The PDK used here is IHP SG13G2 with a modified .lib file: the timing, capacitance and power values were changed, while the .lef, .gds and wire RC files are unchanged. All results below are for the modified .lib, and differ from what the original PDK gives.

--- src/rtl/adc_model_pkg.sv ---
//==============================================================================
// Module : adc_model_pkg
// Brief  : Shared constants, quarter-wave sine table and phase-step helper
//          for the serial SAR ADC sine model.
// Rev    : 1.0  initial release
//==============================================================================
`default_nettype none

package adc_model_pkg;

  localparam int SAMPLE_W   = 12;
  localparam int FRAME_BITS = 16;
  localparam int LEAD_ZEROS = 4;
  localparam int MIDSCALE   = 2048;
  localparam int QSIN_W     = 11;

  typedef logic [SAMPLE_W-1:0]   sample_t;
  typedef logic [FRAME_BITS-1:0] frame_t;

  // round(2047 * sin(pi/2 * i/64)), i = 0..64
  localparam logic [QSIN_W-1:0] QSIN [0:64] = '{
    11'd0,    11'd50,   11'd100,  11'd151,  11'd201,  11'd251,  11'd300,  11'd350,
    11'd399,  11'd449,  11'd497,  11'd546,  11'd594,  11'd642,  11'd690,  11'd737,
    11'd783,  11'd830,  11'd875,  11'd920,  11'd965,  11'd1009, 11'd1052, 11'd1095,
    11'd1137, 11'd1179, 11'd1219, 11'd1259, 11'd1299, 11'd1337, 11'd1375, 11'd1411,
    11'd1447, 11'd1483, 11'd1517, 11'd1550, 11'd1582, 11'd1614, 11'd1644, 11'd1674,
    11'd1702, 11'd1729, 11'd1756, 11'd1781, 11'd1805, 11'd1828, 11'd1850, 11'd1871,
    11'd1891, 11'd1910, 11'd1927, 11'd1944, 11'd1959, 11'd1973, 11'd1986, 11'd1997,
    11'd2008, 11'd2017, 11'd2025, 11'd2032, 11'd2037, 11'd2041, 11'd2045, 11'd2046,
    11'd2047
  };

  // Rounded 2^32 * 1e6 / (period_us * sclk_hz)
  function automatic logic [31:0] calc_phase_inc(input longint unsigned period_us,
                                                 input longint unsigned sclk_hz);
    longint unsigned den;
    den = period_us * sclk_hz;
    return 32'((64'd4294967296 * 64'd1000000 + den / 64'd2) / den);
  endfunction

endpackage

`default_nettype wire

--- src/rtl/adc_sine_lut.sv ---
//==============================================================================
// Module : adc_sine_lut
// Brief  : Combinational 8-bit phase index to 12-bit offset-binary sine sample
//          built from a quarter-wave table.
// Rev    : 1.0  initial release
//==============================================================================
`default_nettype none

module adc_sine_lut
  import adc_model_pkg::*;
(
  input  logic [7:0]          idx_i,
  output logic [SAMPLE_W-1:0] sample_o
);

  logic [1:0]        w_quad;
  logic [5:0]        w_off;
  logic [6:0]        w_tidx;
  logic [QSIN_W-1:0] w_mag;

  // Quadrants 1/3 read the table backwards; quadrants 2/3 fall below midscale
  always_comb begin
    w_quad   = idx_i[7:6];
    w_off    = idx_i[5:0];
    w_tidx   = w_quad[0] ? (7'd64 - {1'b0, w_off}) : {1'b0, w_off};
    w_mag    = QSIN[w_tidx];
    sample_o = w_quad[1] ? (SAMPLE_W'(MIDSCALE) - {1'b0, w_mag})
                         : (SAMPLE_W'(MIDSCALE) + {1'b0, w_mag});
  end

endmodule

`default_nettype wire

--- config.mk ---
export PLATFORM = ihp-sg13g2
export DESIGN_NAME = adc_sine_lut
export DESIGN_NICKNAME = d
export VERILOG_FILES = /design/src/rtl/adc_model_pkg.sv /design/src/rtl/adc_sine_lut.sv
export SDC_FILE = /design/constraint.sdc
export NUM_CORES = 1
export LEC_CHECK = 0
export ABC_CLOCK_PERIOD_IN_PS = 4700
export BUFFER_PORTS_ARGS = -buffer_cell sg13g2_buf_2
export CORE_MARGIN = 20
export CORE_UTILIZATION = 30
export DETAILED_ROUTE_END_ITERATION = 10
export LIB_FILES = /design/modified/sg13g2_stdcell_typ_1p20V_25C.lib
export PLACE_DENSITY = 0.49
export SLEW_MARGIN = 20
export SYNTH_ARGS = -nofsm -noshare
export SYNTH_HDL_FRONTEND = slang
export SYNTH_SLANG_ARGS = --single-unit
--- constraint.sdc ---
create_clock -name vclk -period 4.7
set_input_delay 0.705 -clock vclk [all_inputs]
set_output_delay 0.705 -clock vclk [all_outputs]
set_load 0.02 [all_outputs]
--- ihp-sg13g2_excerpts/config.mk ---
# Excerpt of ihp-sg13g2/config.mk
# The design's config.mk overrides what is set with ?=.
export DONT_USE_CELLS += \
sg13g2_lgcp_1 \
sg13g2_sighold \
sg13g2_slgcp_1 \
sg13g2_dfrbp_2
export CORE_MARGIN ?= 17.5
export PLACE_DENSITY ?= 0.65
export MIN_ROUTING_LAYER    ?= Metal2
export MAX_ROUTING_LAYER    ?= Metal5
--- ihp-sg13g2_excerpts/tech.lef ---
# Excerpt of ihp-sg13g2/lef/sg13g2_tech.lef
LAYER Metal2
  TYPE ROUTING ;
  DIRECTION VERTICAL ;
  PITCH 0.48 ;
  WIDTH 0.20 ;
END Metal2
LAYER Metal3
  TYPE ROUTING ;
  DIRECTION HORIZONTAL ;
  PITCH 0.42 ;
  WIDTH 0.20 ;
END Metal3
LAYER Metal4
  TYPE ROUTING ;
  DIRECTION VERTICAL ;
  PITCH 0.48 ;
  WIDTH 0.20 ;
END Metal4
LAYER Metal5
  TYPE ROUTING ;
  DIRECTION HORIZONTAL ;
  PITCH 0.42 ;
  WIDTH 0.20 ;
END Metal5
# Excerpt of ihp-sg13g2/lef/sg13g2_stdcell.lef
SITE CoreSite
  CLASS CORE ;
  SIZE 0.48 BY 3.78 ;
END CoreSite
--- ihp-sg13g2_excerpts/setRC.tcl ---
# Excerpt of ihp-sg13g2/setRC.tcl
# kohm/um and pF/um, for estimates until the routed wires are extracted.
set_layer_rc -layer Metal2 -resistance 2.53519E-03 -capacitance 1.69121E-04
set_layer_rc -layer Metal3 -resistance 1.54329E-03 -capacitance 1.82832E-04
set_layer_rc -layer Metal4 -resistance 6.31424E-04 -capacitance 1.66454E-04
set_layer_rc -layer Metal5 -resistance 6.84051E-04 -capacitance 8.57431E-05
set_wire_rc -signal -resistance 2.07259E-03 -capacitance 1.73072E-04
set_wire_rc -clock -resistance 2.48603E-03 -capacitance 1.44812E-04
--- ihp-sg13g2_excerpts/modified/cells.lib ---
/* modified .lib: these are not the original PDK's values */
/* An excerpt, not the whole library; the values are the modified ones that the flow read. It holds,
   for a selection of cell families, the type with the most total area after synthesis of the first
   run. It also covers part of the worst setup path after synthesis of the first run. Some of that
   path's arcs have their delay table, with only the index points near the path's slews and loads.
   Where several tables fit an arc's edges, the slowest sets its delay; tables that set no delay on
   this path are left out. Further tables are examples, with their first few index points only.
   Everything else is left out. */
/* /design/modified/sg13g2_stdcell_typ_1p20V_25C.lib (modified) */
library (sg13g2_stdcell_typ_1p20V_25C) {
  delay_model : table_lookup;
  capacitive_load_unit (1,pf);
  leakage_power_unit : "1pW";
  time_unit : "1ns";
  voltage_unit : "1V";
  nom_voltage : 1.2;
  power_lut_template (POWER_7x7ds1) {
    variable_1 : input_transition_time;
    variable_2 : total_output_net_capacitance;
  }
  lu_table_template (TIMING_DELAY_7x7ds1) {
    variable_1 : input_net_transition;
    variable_2 : total_output_net_capacitance;
  }
  cell (sg13g2_a21oi_1) {
    area : 9.072;
    cell_leakage_power : 104.174;
    pin (Y) {
      direction : "output";
      function : "!((A1*A2)+B1)";
      internal_power () {
        related_pin : "B1";
        rise_power (POWER_7x7ds1) {
          index_1 ("0.0186, 0.0966");
          index_2 ("0.001, 0.0234");
          values ( \
            "0.00178587, 0.00214219", \
            "0.00173854, 0.00194401" \
          );
        }
      }
    }
    pin (A1) {
      direction : "input";
      capacitance : 0.00388796;
    }
    pin (A2) {
      direction : "input";
      capacitance : 0.00393384;
    }
    pin (B1) {
      direction : "input";
      capacitance : 0.00371299;
    }
  }
  cell (sg13g2_a221oi_1) {
    area : 14.5152;
    pin (Y) {
      direction : "output";
      function : "!((A1*A2)+(B1*B2)+C1)";
      timing () {
        related_pin : "A2";
        timing_sense : negative_unate;
        timing_type : combinational;
        when : "(A1 * B1 * !B2 * !C1)";
        cell_rise (TIMING_DELAY_7x7ds1) {
          index_1 ("0.0186, 0.0966");
          index_2 ("0.001, 0.0234");
          values ( \
            "0.155394, 0.416945", \
            "0.195043, 0.458242" \
          );
        }
      }
    }
    pin (A1) {
      direction : "input";
      capacitance : 0.00382685;
    }
    pin (A2) {
      direction : "input";
      capacitance : 0.00387319;
    }
    pin (B1) {
      direction : "input";
      capacitance : 0.00377264;
    }
    pin (B2) {
      direction : "input";
      capacitance : 0.00389656;
    }
    pin (C1) {
      direction : "input";
      capacitance : 0.00368411;
    }
  }
  cell (sg13g2_and2_1) {
    area : 9.072;
    cell_leakage_power : 97.7031;
    pin (X) {
      direction : "output";
      function : "(A*B)";
      timing () {
        related_pin : "B";
        timing_sense : positive_unate;
        timing_type : combinational;
        cell_fall (TIMING_DELAY_7x7ds1) {
          index_1 ("0.0966, 0.174");
          index_2 ("0.001, 0.0234");
          values ( \
            "0.166496, 0.265079", \
            "0.206674, 0.307562" \
          );
        }
      }
    }
    pin (A) {
      direction : "input";
      capacitance : 0.00223745;
    }
    pin (B) {
      direction : "input";
      capacitance : 0.00223179;
    }
  }
  cell (sg13g2_buf_16) {
    area : 45.36;
    cell_leakage_power : 1731.74;
    pin (X) {
      direction : "output";
      function : "A";
      timing () {
        related_pin : "A";
        timing_sense : positive_unate;
        timing_type : combinational;
        cell_fall (TIMING_DELAY_7x7ds1) {
          index_1 ("0.0186, 0.0966");
          index_2 ("0.001, 0.3744");
          values ( \
            "0.0896345, 0.183975", \
            "0.142223, 0.238401" \
          );
        }
      }
    }
    pin (A) {
      direction : "input";
      capacitance : 0.0167089;
    }
  }
  cell (sg13g2_inv_1) {
    area : 5.4432;
    cell_leakage_power : 72.4537;
    pin (Y) {
      direction : "output";
      function : "!(A)";
      timing () {
        related_pin : "A";
        timing_sense : negative_unate;
        timing_type : combinational;
        cell_rise (TIMING_DELAY_7x7ds1) {
          index_1 ("0.0186, 0.0966, 0.174");
          index_2 ("0.001, 0.0234, 0.039");
          values ( \
            "0.0203591, 0.0840479, 0.126856", \
            "0.0394351, 0.126105, 0.170619", \
            "0.0489647, 0.15942, 0.209125" \
          );
        }
      }
    }
    pin (A) {
      direction : "input";
      capacitance : 0.00341227;
    }
  }
  cell (sg13g2_mux2_1) {
    area : 18.144;
    cell_leakage_power : 184.754;
    pin (X) {
      direction : "output";
      function : "(!S*A0)+(S*A1)";
      timing () {
        related_pin : "A0";
        timing_sense : positive_unate;
        timing_type : combinational;
        cell_rise (TIMING_DELAY_7x7ds1) {
          index_1 ("0.0186, 0.0966");
          index_2 ("0.001, 0.0234, 0.039");
          values ( \
            "0.101091, 0.191455, 0.248255", \
            "0.146533, 0.237323, 0.294246" \
          );
        }
      }
    }
    pin (A0) {
      direction : "input";
      capacitance : 0.00342008;
    }
    pin (A1) {
      direction : "input";
      capacitance : 0.00354807;
    }
    pin (S) {
      direction : "input";
      capacitance : 0.00621188;
    }
  }
  cell (sg13g2_nand2_1) {
    area : 7.2576;
    cell_leakage_power : 71.4961;
    pin (Y) {
      direction : "output";
      function : "!(A*B)";
    }
    pin (A) {
      direction : "input";
      capacitance : 0.00357855;
    }
    pin (B) {
      direction : "input";
      capacitance : 0.00369287;
    }
  }
  cell (sg13g2_nand3_1) {
    area : 9.072;
    pin (Y) {
      direction : "output";
      function : "!(A*B*C)";
      timing () {
        related_pin : "C";
        timing_sense : negative_unate;
        timing_type : combinational;
        cell_fall (TIMING_DELAY_7x7ds1) {
          index_1 ("0.0186, 0.0966, 0.174");
          index_2 ("0.001, 0.0234");
          values ( \
            "0.0680098, 0.22909", \
            "0.0986426, 0.266278", \
            "0.118868, 0.297718" \
          );
        }
      }
    }
    pin (A) {
      direction : "input";
      capacitance : 0.00357091;
    }
    pin (B) {
      direction : "input";
      capacitance : 0.00373177;
    }
    pin (C) {
      direction : "input";
      capacitance : 0.00369417;
    }
  }
  cell (sg13g2_nor2_1) {
    area : 7.2576;
    cell_leakage_power : 82.0943;
    pin (Y) {
      direction : "output";
      function : "!(A+B)";
      internal_power () {
        related_pin : "B";
        rise_power (POWER_7x7ds1) {
          index_1 ("0.0186, 0.0966, 0.174");
          index_2 ("0.001, 0.0234");
          values ( \
            "0.00180351, 0.00214083", \
            "0.00173615, 0.00193633", \
            "0.00186057, 0.00191847" \
          );
        }
      }
    }
    pin (A) {
      direction : "input";
      capacitance : 0.00319271;
    }
    pin (B) {
      direction : "input";
      capacitance : 0.00306501;
    }
  }
  cell (sg13g2_nor4_2) {
    area : 21.7728;
    pin (Y) {
      direction : "output";
      function : "!(A+B+C+D)";
      timing () {
        related_pin : "C";
        timing_sense : negative_unate;
        timing_type : combinational;
        cell_fall (TIMING_DELAY_7x7ds1) {
          index_1 ("0.0186, 0.0966, 0.174, 0.3294");
          index_2 ("0.001, 0.0468");
          values ( \
            "0.0446279, 0.130144", \
            "0.0913661, 0.20643", \
            "0.117505, 0.265254", \
            "0.15188, 0.354127" \
          );
        }
      }
    }
    pin (A) {
      direction : "input";
      capacitance : 0.00604682;
    }
    pin (B) {
      direction : "input";
      capacitance : 0.00600302;
    }
    pin (C) {
      direction : "input";
      capacitance : 0.00595566;
    }
    pin (D) {
      direction : "input";
      capacitance : 0.00581067;
    }
  }
  cell (sg13g2_o21ai_1) {
    area : 9.072;
    cell_leakage_power : 163.366;
    pin (Y) {
      direction : "output";
      function : "!((A1+A2)*B1)";
      timing () {
        related_pin : "A1";
        timing_sense : negative_unate;
        timing_type : combinational;
        cell_rise (TIMING_DELAY_7x7ds1) {
          index_1 ("0.0186, 0.0966");
          index_2 ("0.001, 0.0234, 0.039");
          values ( \
            "0.0895676, 0.29966, 0.443519", \
            "0.127767, 0.343083, 0.48732" \
          );
        }
      }
      internal_power () {
        related_pin : "B1";
        rise_power (POWER_7x7ds1) {
          index_1 ("0.0186, 0.0966");
          index_2 ("0.001, 0.0234");
          values ( \
            "0.00100116, 0.00130476", \
            "0.000910496, 0.00116523" \
          );
        }
      }
    }
    pin (A1) {
      direction : "input";
      capacitance : 0.00377614;
    }
    pin (A2) {
      direction : "input";
      capacitance : 0.00374147;
    }
    pin (B1) {
      direction : "input";
      capacitance : 0.00359479;
    }
  }
  cell (sg13g2_or2_1) {
    area : 9.072;
    cell_leakage_power : 140.172;
    pin (X) {
      direction : "output";
      function : "(A+B)";
    }
    pin (A) {
      direction : "input";
      capacitance : 0.00271563;
    }
    pin (B) {
      direction : "input";
      capacitance : 0.00252683;
    }
  }
  cell (sg13g2_or4_1) {
    area : 14.5152;
    pin (X) {
      direction : "output";
      function : "(A+B+C+D)";
      timing () {
        related_pin : "A";
        timing_sense : positive_unate;
        timing_type : combinational;
        cell_rise (TIMING_DELAY_7x7ds1) {
          index_1 ("0.0966, 0.174, 0.3294");
          index_2 ("0.001, 0.0234");
          values ( \
            "0.160414, 0.261171", \
            "0.203579, 0.306127", \
            "0.267692, 0.373888" \
          );
        }
      }
    }
    pin (A) {
      direction : "input";
      capacitance : 0.00284664;
    }
    pin (B) {
      direction : "input";
      capacitance : 0.00274687;
    }
    pin (C) {
      direction : "input";
      capacitance : 0.00271083;
    }
    pin (D) {
      direction : "input";
      capacitance : 0.00262052;
    }
  }
  cell (sg13g2_xnor2_1) {
    area : 14.5152;
    cell_leakage_power : 138.285;
    pin (Y) {
      direction : "output";
      function : "!(A^B)";
      timing () {
        related_pin : "A";
        timing_sense : non_unate;
        timing_type : combinational;
        cell_rise (TIMING_DELAY_7x7ds1) {
          index_1 ("0.0186, 0.0966, 0.174");
          index_2 ("0.001, 0.0234, 0.039");
          values ( \
            "0.0679951, 0.233019, 0.345434", \
            "0.102422, 0.273229, 0.386099", \
            "0.123809, 0.307959, 0.421804" \
          );
        }
      }
    }
    pin (A) {
      direction : "input";
      capacitance : 0.00511583;
    }
    pin (B) {
      direction : "input";
      capacitance : 0.00463036;
    }
  }
}
(results with the modified .lib)
Yosys cells after proc, flatten, opt, wreduce, memory -nomap -nowiden
Memories as Yosys holds them, arrays and structs flattened.
Cells that the tools add are included.
Storage, ports and cells
  bits in read-only memories: 1408
  bits in registers: 0
  memories: 1
Memory list
  (no name shown): words 128, bits a word 11, read ports 1, clocked after memory_dff 0, wr ports 0, line adc_sine_lut.sv:26  | w_mag = QSIN[w_tidx];
Cells by class
  bitwise operators: 1
  order comparisons: 1
  add/sub/neg operators: 3
  mux-type cells: 4
Operators by type and width (number)
  $mux 11: 2
  $add 12x11->12 const A: 1
  $mux 12: 1
  $sub 12x11->12 const A: 1
  $ge 8x8->1 const B: 1
  $not 7->8: 1
  $mux 7: 1
  $sub 7x6->7 const A: 1

Logic depth before layout (Yosys ltp)
Gate-level depths: netlist of the first run.
  depth in word-level cells: 8
  gate-level depth with buffers: 13

Least setup slack after synthesis of the first run
No wires, ideal clock.
  path type: in2out
  start: in idx_i[4]
  end: out sample_o[10]
  cell stages on the path: 11
  data arrival time: 2670 ps
  data required time: 3995 ps
  path slack: 1325 ps
  cells stage by stage: buf_16 buf_16 or2_2 o21ai_1 nor4_2 a221oi_1 or4_1 nand4_1 nor2_2 nand3_1 and2_1
Between the ends
  cells in the longest elaborated chain, start to end: 8
  elaborated cells on any way between the ends: 9
  classes of those cells: add/sub: 3; mux: 4; bitwise: 1; memory: 1
RTL lines
  from (decl): line adc_sine_lut.sv:12  | input logic [7:0] idx_i,
  $sub 7x6->7: line adc_sine_lut.sv:25  | w_tidx = w_quad[0] ? (7'd64 - {1'b0, w_off}) : {1'b0, w_off};
  $mux 7 *: line adc_sine_lut.sv:25
  $not 7->8 (implied by the code) *: line adc_sine_lut.sv:26
  $mem_v2 128x11 *
  $mux 11 (implied by the code) * (2 in series): line adc_sine_lut.sv:26
  $add 12x11->12 / $sub 12x11->12 (equally long branches): line adc_sine_lut.sv:28, adc_sine_lut.sv:27
  $mux 12 *: line adc_sine_lut.sv:27  | sample_o = w_quad[1] ? (SAMPLE_W'(MIDSCALE) - {1'b0, w_mag})
  to (decl): line adc_sine_lut.sv:13  | output logic [SAMPLE_W-1:0] sample_o
Every way passes the cells marked *; elsewhere a longest branch is shown, timed or not. The select of a mux whose other input is x is not followed.

Worst setup path in the final report of the first run
Ends and elaborated chain as after synthesis.

Cells and area after synthesis of the first run, for the excerpt's cell types
Cells by type
  o21ai_1: number 62, area of all instances 562.5 um^2
  a21oi_1: number 41, area of all instances 372.0 um^2
  nor2_1: number 39, area of all instances 283.0 um^2
  nand2_1: number 38, area of all instances 275.8 um^2
  buf_16: number 6, area of all instances 272.2 um^2
  a221oi_1: number 17, area of all instances 246.8 um^2
  and2_1: number 19, area of all instances 172.4 um^2
  nand3_1: number 13, area of all instances 117.9 um^2
  xnor2_1: number 7, area of all instances 101.6 um^2
  or2_1: number 7, area of all instances 63.5 um^2
  mux2_1: number 3, area of all instances 54.4 um^2
  nor4_2: number 2, area of all instances 43.5 um^2
  inv_1: number 7, area of all instances 38.1 um^2
  or4_1: number 2, area of all instances 29.0 um^2
  types not in the excerpt (25): number 162, area of all instances 1907.8 um^2
  all cells: number 425, area of all instances 4540.5 um^2

Slew, load and delay along the worst setup path after synthesis of the first run
No wires, ideal clock.
Launch
  path type: in2out
  arrival at the input port: 0.7050 ns
Arcs
  buf_16: timing arc A -> X, edge in and out fall -> fall, input slew 0.0000 ns, load capacitance 0.0375 pF, cell delay 0.0863 ns
  buf_16: timing arc A -> X, edge in and out fall -> fall, input slew 0.0318 ns, load capacitance 0.0448 pF, cell delay 0.1096 ns
  or2_2: timing arc B -> X, edge in and out fall -> fall, input slew 0.0351 ns, load capacitance 0.0111 pF, cell delay 0.2013 ns
  o21ai_1: timing arc A1 -> Y, edge in and out fall -> rise, input slew 0.0655 ns, load capacitance 0.0091 pF, cell delay 0.1899 ns
  nor4_2: timing arc C -> Y, edge in and out rise -> fall, input slew 0.1725 ns, load capacitance 0.0076 pF, cell delay 0.1383 ns
  a221oi_1: timing arc A2 -> Y, edge in and out fall -> rise, input slew 0.0912 ns, load capacitance 0.0029 pF, cell delay 0.2141 ns
  or4_1: timing arc A -> X, edge in and out rise -> rise, input slew 0.1424 ns, load capacitance 0.0089 pF, cell delay 0.2218 ns
  nand4_1: timing arc A -> Y, edge in and out rise -> fall, input slew 0.0749 ns, load capacitance 0.0091 pF, cell delay 0.1700 ns
  nor2_2: timing arc A -> Y, edge in and out fall -> rise, input slew 0.1748 ns, load capacitance 0.0105 pF, cell delay 0.1801 ns
  nand3_1: timing arc C -> Y, edge in and out rise -> fall, input slew 0.1247 ns, load capacitance 0.0090 pF, cell delay 0.1674 ns
  and2_1: timing arc B -> X, edge in and out fall -> fall, input slew 0.1635 ns, load capacitance 0.0200 pF, cell delay 0.2865 ns
End of the path
  data arrival time: 2.6702 ns
  data required time: 3.9950 ns
  path slack: 1.3248 ns

(results with the modified .lib)
==> results of run 1 <==
-- worst max-delay path: stages --
cell and delay [ns]:
buf_2 0.09, buf_1 0.27, buf_1 0.36, and2_1 0.31, a22oi_1 0.14, and4_2 0.28, a221oi_1 0.13, or4_1 0.26
nand4_1 0.23, nor2_2 0.21, nand3_1 0.19, and2_1 0.23, buf_2 0.15
-- power groups by stage --
| stage | combinational [mW] | clock (mW) | sequential (mW) |
|---|---|---|---|
| after global placement | 0.187 | 0 | 0 |
| after floorplan | 0.144 | 0 | 0 |
| after detailed placement | 0.186 | 0 | 0 |
| after global routing | 0.206 | 0 | 0 |
| after CTS | 0.187 | 0 | 0 |
-- routing by layer --
layer / routed length (um) / GRT usage (%) / up-vias
Metal1: - / - / 1576
Metal3: 5962 / 10.25 / 208
Metal5: 10 / 0 / -
Metal2: 6242 / 16.29 / 1583
Metal4: 1088 / 0.2073 / 2
-- cell type report --
class	count	area share, %
inverters	9	1.190
multi-input cells	363	81.45
repair buffers	92	17.36
-- stage by stage --
step | cell area (um2) | setup WS, ns
3_3_place_gp | 4422 | 0.4616
5_1_grt | 4422 | 0.1318
4_1_cts | 4422 | 0.4654
2_1_floorplan | 4541 | 1.325
3_5_place_dp | 4422 | 0.4773
6_report | 4422 | 0.4451
-- kinds of logic after synthesis --
group                  Yosys count
AND/OR/NAND/NOR                190
multiplexers                     5
buffers and inverters           62
AO/OA/AOI/OAI                  156
XOR/XNOR                        12
-- cells in the mapped netlist, types with 2 or more instances --
library cell	n	area share (%)
inv_2	2	0.32
a22oi_1	24	5.7
or2_1	7	1.4
nor2b_2	2	0.56
nand3_1	13	2.6
nand2b_1	18	3.6
xor2_1	5	1.6
nor2b_1	16	3.2
buf_16	6	6.0
nor2_2	4	0.96
nand4_1	2	0.48
nor3_1	7	1.4
or2_2	2	0.48
buf_8	9	4.7
nand2_1	38	6.1
buf_4	13	4.2
a221oi_1	17	5.4
or4_1	2	0.64
buf_2	18	3.6
nor3_2	2	0.72
nor4_1	3	0.72
and2_1	19	3.8
buf_1	7	1.1
mux2_1	3	1.2
a21oi_1	41	8.2
nor2_1	39	6.2
a21o_1	11	3.1
o21ai_1	62	12
inv_1	7	0.84
nand3b_1	9	2.5
nor4_2	2	0.96
xnor2_1	7	2.2
nand2b_2	2	0.64
-- worst max-delay path by stage --
stage / end / slack (ns) / cells past startpoint
after CTS: sample_o[10] / 0.47 / 13
after global placement: sample_o[10] / 0.46 / 13
final: sample_o[10] / 0.45 / 13
after floorplan: sample_o[10] / 1.32 / 11
after detailed placement: sample_o[10] / 0.48 / 13
after global routing: sample_o[10] / 0.13 / 13
==> summary.md, run 1 <==
| Metric | Value |
|---|---|
| Outcome | `finished, final reports clean` |
| P_comb | `0.190 mW` |
| Total Power | `0.1904 mW` |
| Post-CTS Setup Bufs | `0` |
| Sw Ratio | `69.36%` |
| First-pass DRT Iterations | `4` |
| Initial antenna violation count | `0` |
| Psw | `0.1321 mW` |
| Initial Utilization | `31.66%` |
| Max-fanout violation count | `0` |
| Largest net degree at the start of global routing | `9` |
| Multi-input gate area | `3602 um2` |
| Max Cap Viol | `0` |
| Max IR drop VDD | `0.0004723 V` |
| Share of layout cells above drive strength 1 | `10.99%` |
| Site Rows | `31` |
| WHS Path Cells | `3` |
| Die Y | `163.0 um` |
| Lkg Pwr | `584.3 nW` |
| Area growth syn-to-layout | `-2.637%` |
| Post-Synthesis Cells | `425` |
| Seq cells | `0` |
| Nets | `474` |
| GRT Total Usage | `6.506%` |
| Filler cells | `1,034` |
| Setup CP Type | `in -> out` |
| CP Max Fanout | `8` |
| Post-route ant nets | `0` |
| Die Area | `26,580 um2` |
| Worst hold path class | `in -> out` |
| Total Wirelength | `13,300 um` |
| Final Cycle Share | `90.53%` |
| Setup violations, final | `0` |
| Relative slew slack | `81.46%` |
| Hold Vio Cnt, Final | `0` |
| Via density | `7.261` |
| Hold endpoint | `sample_o[11]` |
| # clk buffers | `0` |
| Hpwl dp | `10,930 um` |
| Flop pwr share | `0%` |
| Launch point of the worst path | `idx_i[4]` |
| Synth warn | `1` |
| Register area | `0 um2` |
| Int Pwr | `0.05777 mW` |
| Post-Syn Nets | `433` |
| Simple-Gate Fraction of Synth Area | `37.84%` |
| Critical path startpoint category | `input port` |
| Synthesized area | `4541 um2` |
| Unrepaired setup endpoints after global routing | `no` |
| I/O pin count | `20` |
| Hold path start | `idx_i[7]` |
| GP Congestion | `0.4911` |
| Most frequent cells in the layout | `o21ai_1, buf_1, a21oi_1` |
| Initial DRC Count | `312` |
| Die W | `163.0 um` |
| Biggest consumer | `combinational logic` |
| XOR/XNOR Fraction of Synth Area | `3.836%` |
| Worst-margin pin slew | `0.4648 ns` |
| Mux contribution to synthesized area | `2.478%` |
| Core area | `14,340 um2` |
| Combinational family with the most area after synthesis | `simple AND/OR/NAND/NOR gates` |
| Routed wire per std cell | `28.67 um` |
| First-pass GRT wire length | `20,400 um` |
| Post-cts resize count | `0` |
| Max-slew violations | `0` |
| Post-placement cell count | `464` |
| Ant. Diodes | `0` |
| Post-Layout Cell Count | `464` |
| Setup TNS | `0 ns` |
| DRC | `0` |
| Tmin final | `4.255 ns` |
| Compound-gate portion of the synthesized area | `35.14%` |
| Fmax | `0.2350 GHz` |
| Hold WS | `1.736 ns` |
| PwrDens | `43.07 nW/um2` |
| Setup crit end kind | `output port` |
| Via count | `3,369` |
| Post-CTS Hold Fix Bufs | `0` |
| Final core occ | `30.83%` |
| Combinational Power Share | `99.7%` |
| Vias in the first global route | `3,143` |
| Commonest non-fill, non-tap cell in the layout | `o21ai_1` |
| Sequential power | `0 mW` |
| Sequential share of the synthesized area | `0%` |
| Synth unique cells | `39` |
| CP required | `3.99 ns` |
| Crit path arrival time | `3.55 ns` |
| Gr ovfl total | `0` |
| Tapcells | `0` |
| Syn avg cell area | `10.69 um2` |
| PortBufs | `20` |
Note: power is estimated with default switching activity, not from simulation.
==> run 2: changes to the inputs <==
BUFFER_PORTS_ARGS = not set   (was -buffer_cell sg13g2_buf_2)
DONT_BUFFER_PORTS = 1   (was not set)
PLACE_DENSITY = 0.47   (was 0.49)
SETUP_SLACK_MARGIN = 0.2   (was not set)
(results with the modified .lib)
==> run 2 against run 1 <==
Against the previous run: wire length fell by 9.7%; sequential cell count stayed put; global-route usage decreased by 0.68 points; worst hold slack got worse by 0.23 ns; maximum frequency up 7.6%; core utilization shrank 4.9 points; total power fell by 27%; critical endpoint unchanged; cell area shrank 16%; critical path depth decreased by 3; first-iteration DRC count shrank 1.9%; cell count is 18% lower; combinational power shrank 27%.
==> summary.md, run 2 (same netlist as run 1, synthesis figures left out) <==
| Metric | Value |
|---|---|
| Setup CP Type | `in -> out` |
| GP Congestion | `0.5016` |
| I/O pin count | `20` |
| Share of layout cells above drive strength 1 | `5.263%` |
| Nets | `390` |
| CP required | `3.99 ns` |
| Filler cells | `1,056` |
| Lkg Pwr | `616.5 nW` |
| Tapcells | `0` |
| Post-CTS Hold Fix Bufs | `0` |
| Fin area | `3712 um2` |
| Die Y | `163.0 um` |
| Via density | `8.111` |
| Flop pwr share | `0%` |
| Biggest consumer | `combinational logic` |
| Placed instance area | `3712 um2` |
| Post-CTS Setup Bufs | `0` |
| Unrepaired setup endpoints after global routing | `no` |
| Max-slew violations | `0` |
| Core area | `14,340 um2` |
| CP Max Fanout | `50` |
| First-pass DRT Iterations | `4` |
| DRC | `0` |
| Psw | `0.09625 mW` |
| PwrDens | `37.52 nW/um2` |
| Post-cts resize count | `0` |
| PortBufs | `0` |
| Fmax | `0.2528 GHz` |
| Max Cap Viol | `0` |
| Post-route ant nets | `0` |
| Register area | `0 um2` |
| # clk buffers | `0` |
| Setup crit end kind | `output port` |
| Max IR drop VDD | `0.0002977 V` |
| Die W | `163.0 um` |
| Max-fanout violation count | `0` |
| Outcome | `finished, final reports clean` |
| First-pass GRT wire length | `18,370 um` |
| Multi-input gate area | `3602 um2` |
| Sequential power | `0 mW` |
| Initial antenna violation count | `0` |
| Initial DRC Count | `306` |
| Setup violations, final | `0` |
| Worst-margin pin slew | `0.6762 ns` |
| Combinational Power Share | `99.6%` |
| Commonest non-fill, non-tap cell in the layout | `o21ai_1` |
| Tmin final | `3.955 ns` |
| Worst hold path class | `in -> out` |
| Area growth syn-to-layout | `-18.26%` |
| GRT Total Usage | `5.825%` |
| Routed wire per std cell | `31.60 um` |
| Ant. Diodes | `0` |
| Largest net degree at the start of global routing | `58` |
| Relative slew slack | `73.03%` |
| Via count | `3,082` |
| Site Rows | `31` |
| Seq cells | `0` |
| Sw Ratio | `69.11%` |
| Final Cycle Share | `84.15%` |
| Hpwl dp | `8787 um` |
| Gr ovfl total | `0` |
| Most frequent cells in the layout | `o21ai_1, a21oi_1, nor2_1` |
| Setup TNS | `0 ns` |
| Vias in the first global route | `2,735` |
| Critical path startpoint category | `input port` |
| Hold Vio Cnt, Final | `0` |
| P_comb | `0.139 mW` |
| Crit path arrival time | `3.25 ns` |
| Total Wirelength | `12,010 um` |
| Int Pwr | `0.04240 mW` |
| Die Area | `26,580 um2` |
| Initial Utilization | `31.66%` |
run 2: changes by cell type in the layout (fill, tap and decap cells not counted):
cell | before | now
buf_2 | 28 | 0
buf_1 | 61 | 8
buf_8 | 3 | 0
run 2: power groups by stage:
stage | clock network, mW | registers (mW) | logic (mW)
4_1_cts | 0 | 0 | 0.136
3_3_place_gp | 0 | 0 | 0.138
3_5_place_dp | 0 | 0 | 0.136
5_1_grt | 0 | 0 | 0.151
2_1_floorplan | 0 | 0 | 0.144
run 2: worst paths after layout:
| check | from | endpoint | cells past startpoint | slack (ns) |
|---|---|---|---|---|
| worst max-delay path | idx_i[6] | sample_o[10] | 10 | 0.74 |
| worst min-delay path | idx_i[7] | sample_o[11] | 1 | 1.50 |
run 2: through the flow:
stage / util (%) / total power, mW / std cells / hold WS (ns) / worst slack [ns]
final: 25.88 / 0.1393 / 380 / 1.503 / 0.7448
after global routing: 25.88 / 0.1514 / 380 / 1.518 / 0.4661
after CTS: 25.88 / 0.1365 / 380 / 1.513 / 0.7672
after detailed placement: 25.88 / 0.1360 / 380 / 1.512 / 0.7781
after global placement: 25.88 / 0.1376 / 380 / 1.515 / 0.7775
after floorplan: - / 0.1437 / 425 / 1.645 / 1.325
run 2: per-layer routing:
metal / global-route usage [%] / wire length (um)
Metal5: 0 / 79
Metal3: 9.155 / 5438
Metal2: 14.81 / 5495
Metal4: 0 / 995
run 2: cell type report:
| type | instances | area share [%] |
|---|---|---|
| inverters | 9 | 1.417 |
| multi-input cells | 363 | 97.02 |
| repair buffers | 8 | 1.564 |
run 2: worst max-delay path: stages:
cell and delay [ns]:
inv_1 0.11, buf_1 0.26, a21oi_2 0.17, xor2_1 0.45, a21oi_1 0.14, a221oi_1 0.37, nand4_1 0.30, nor2_2 0.20
nand3_1 0.21, and2_1 0.33
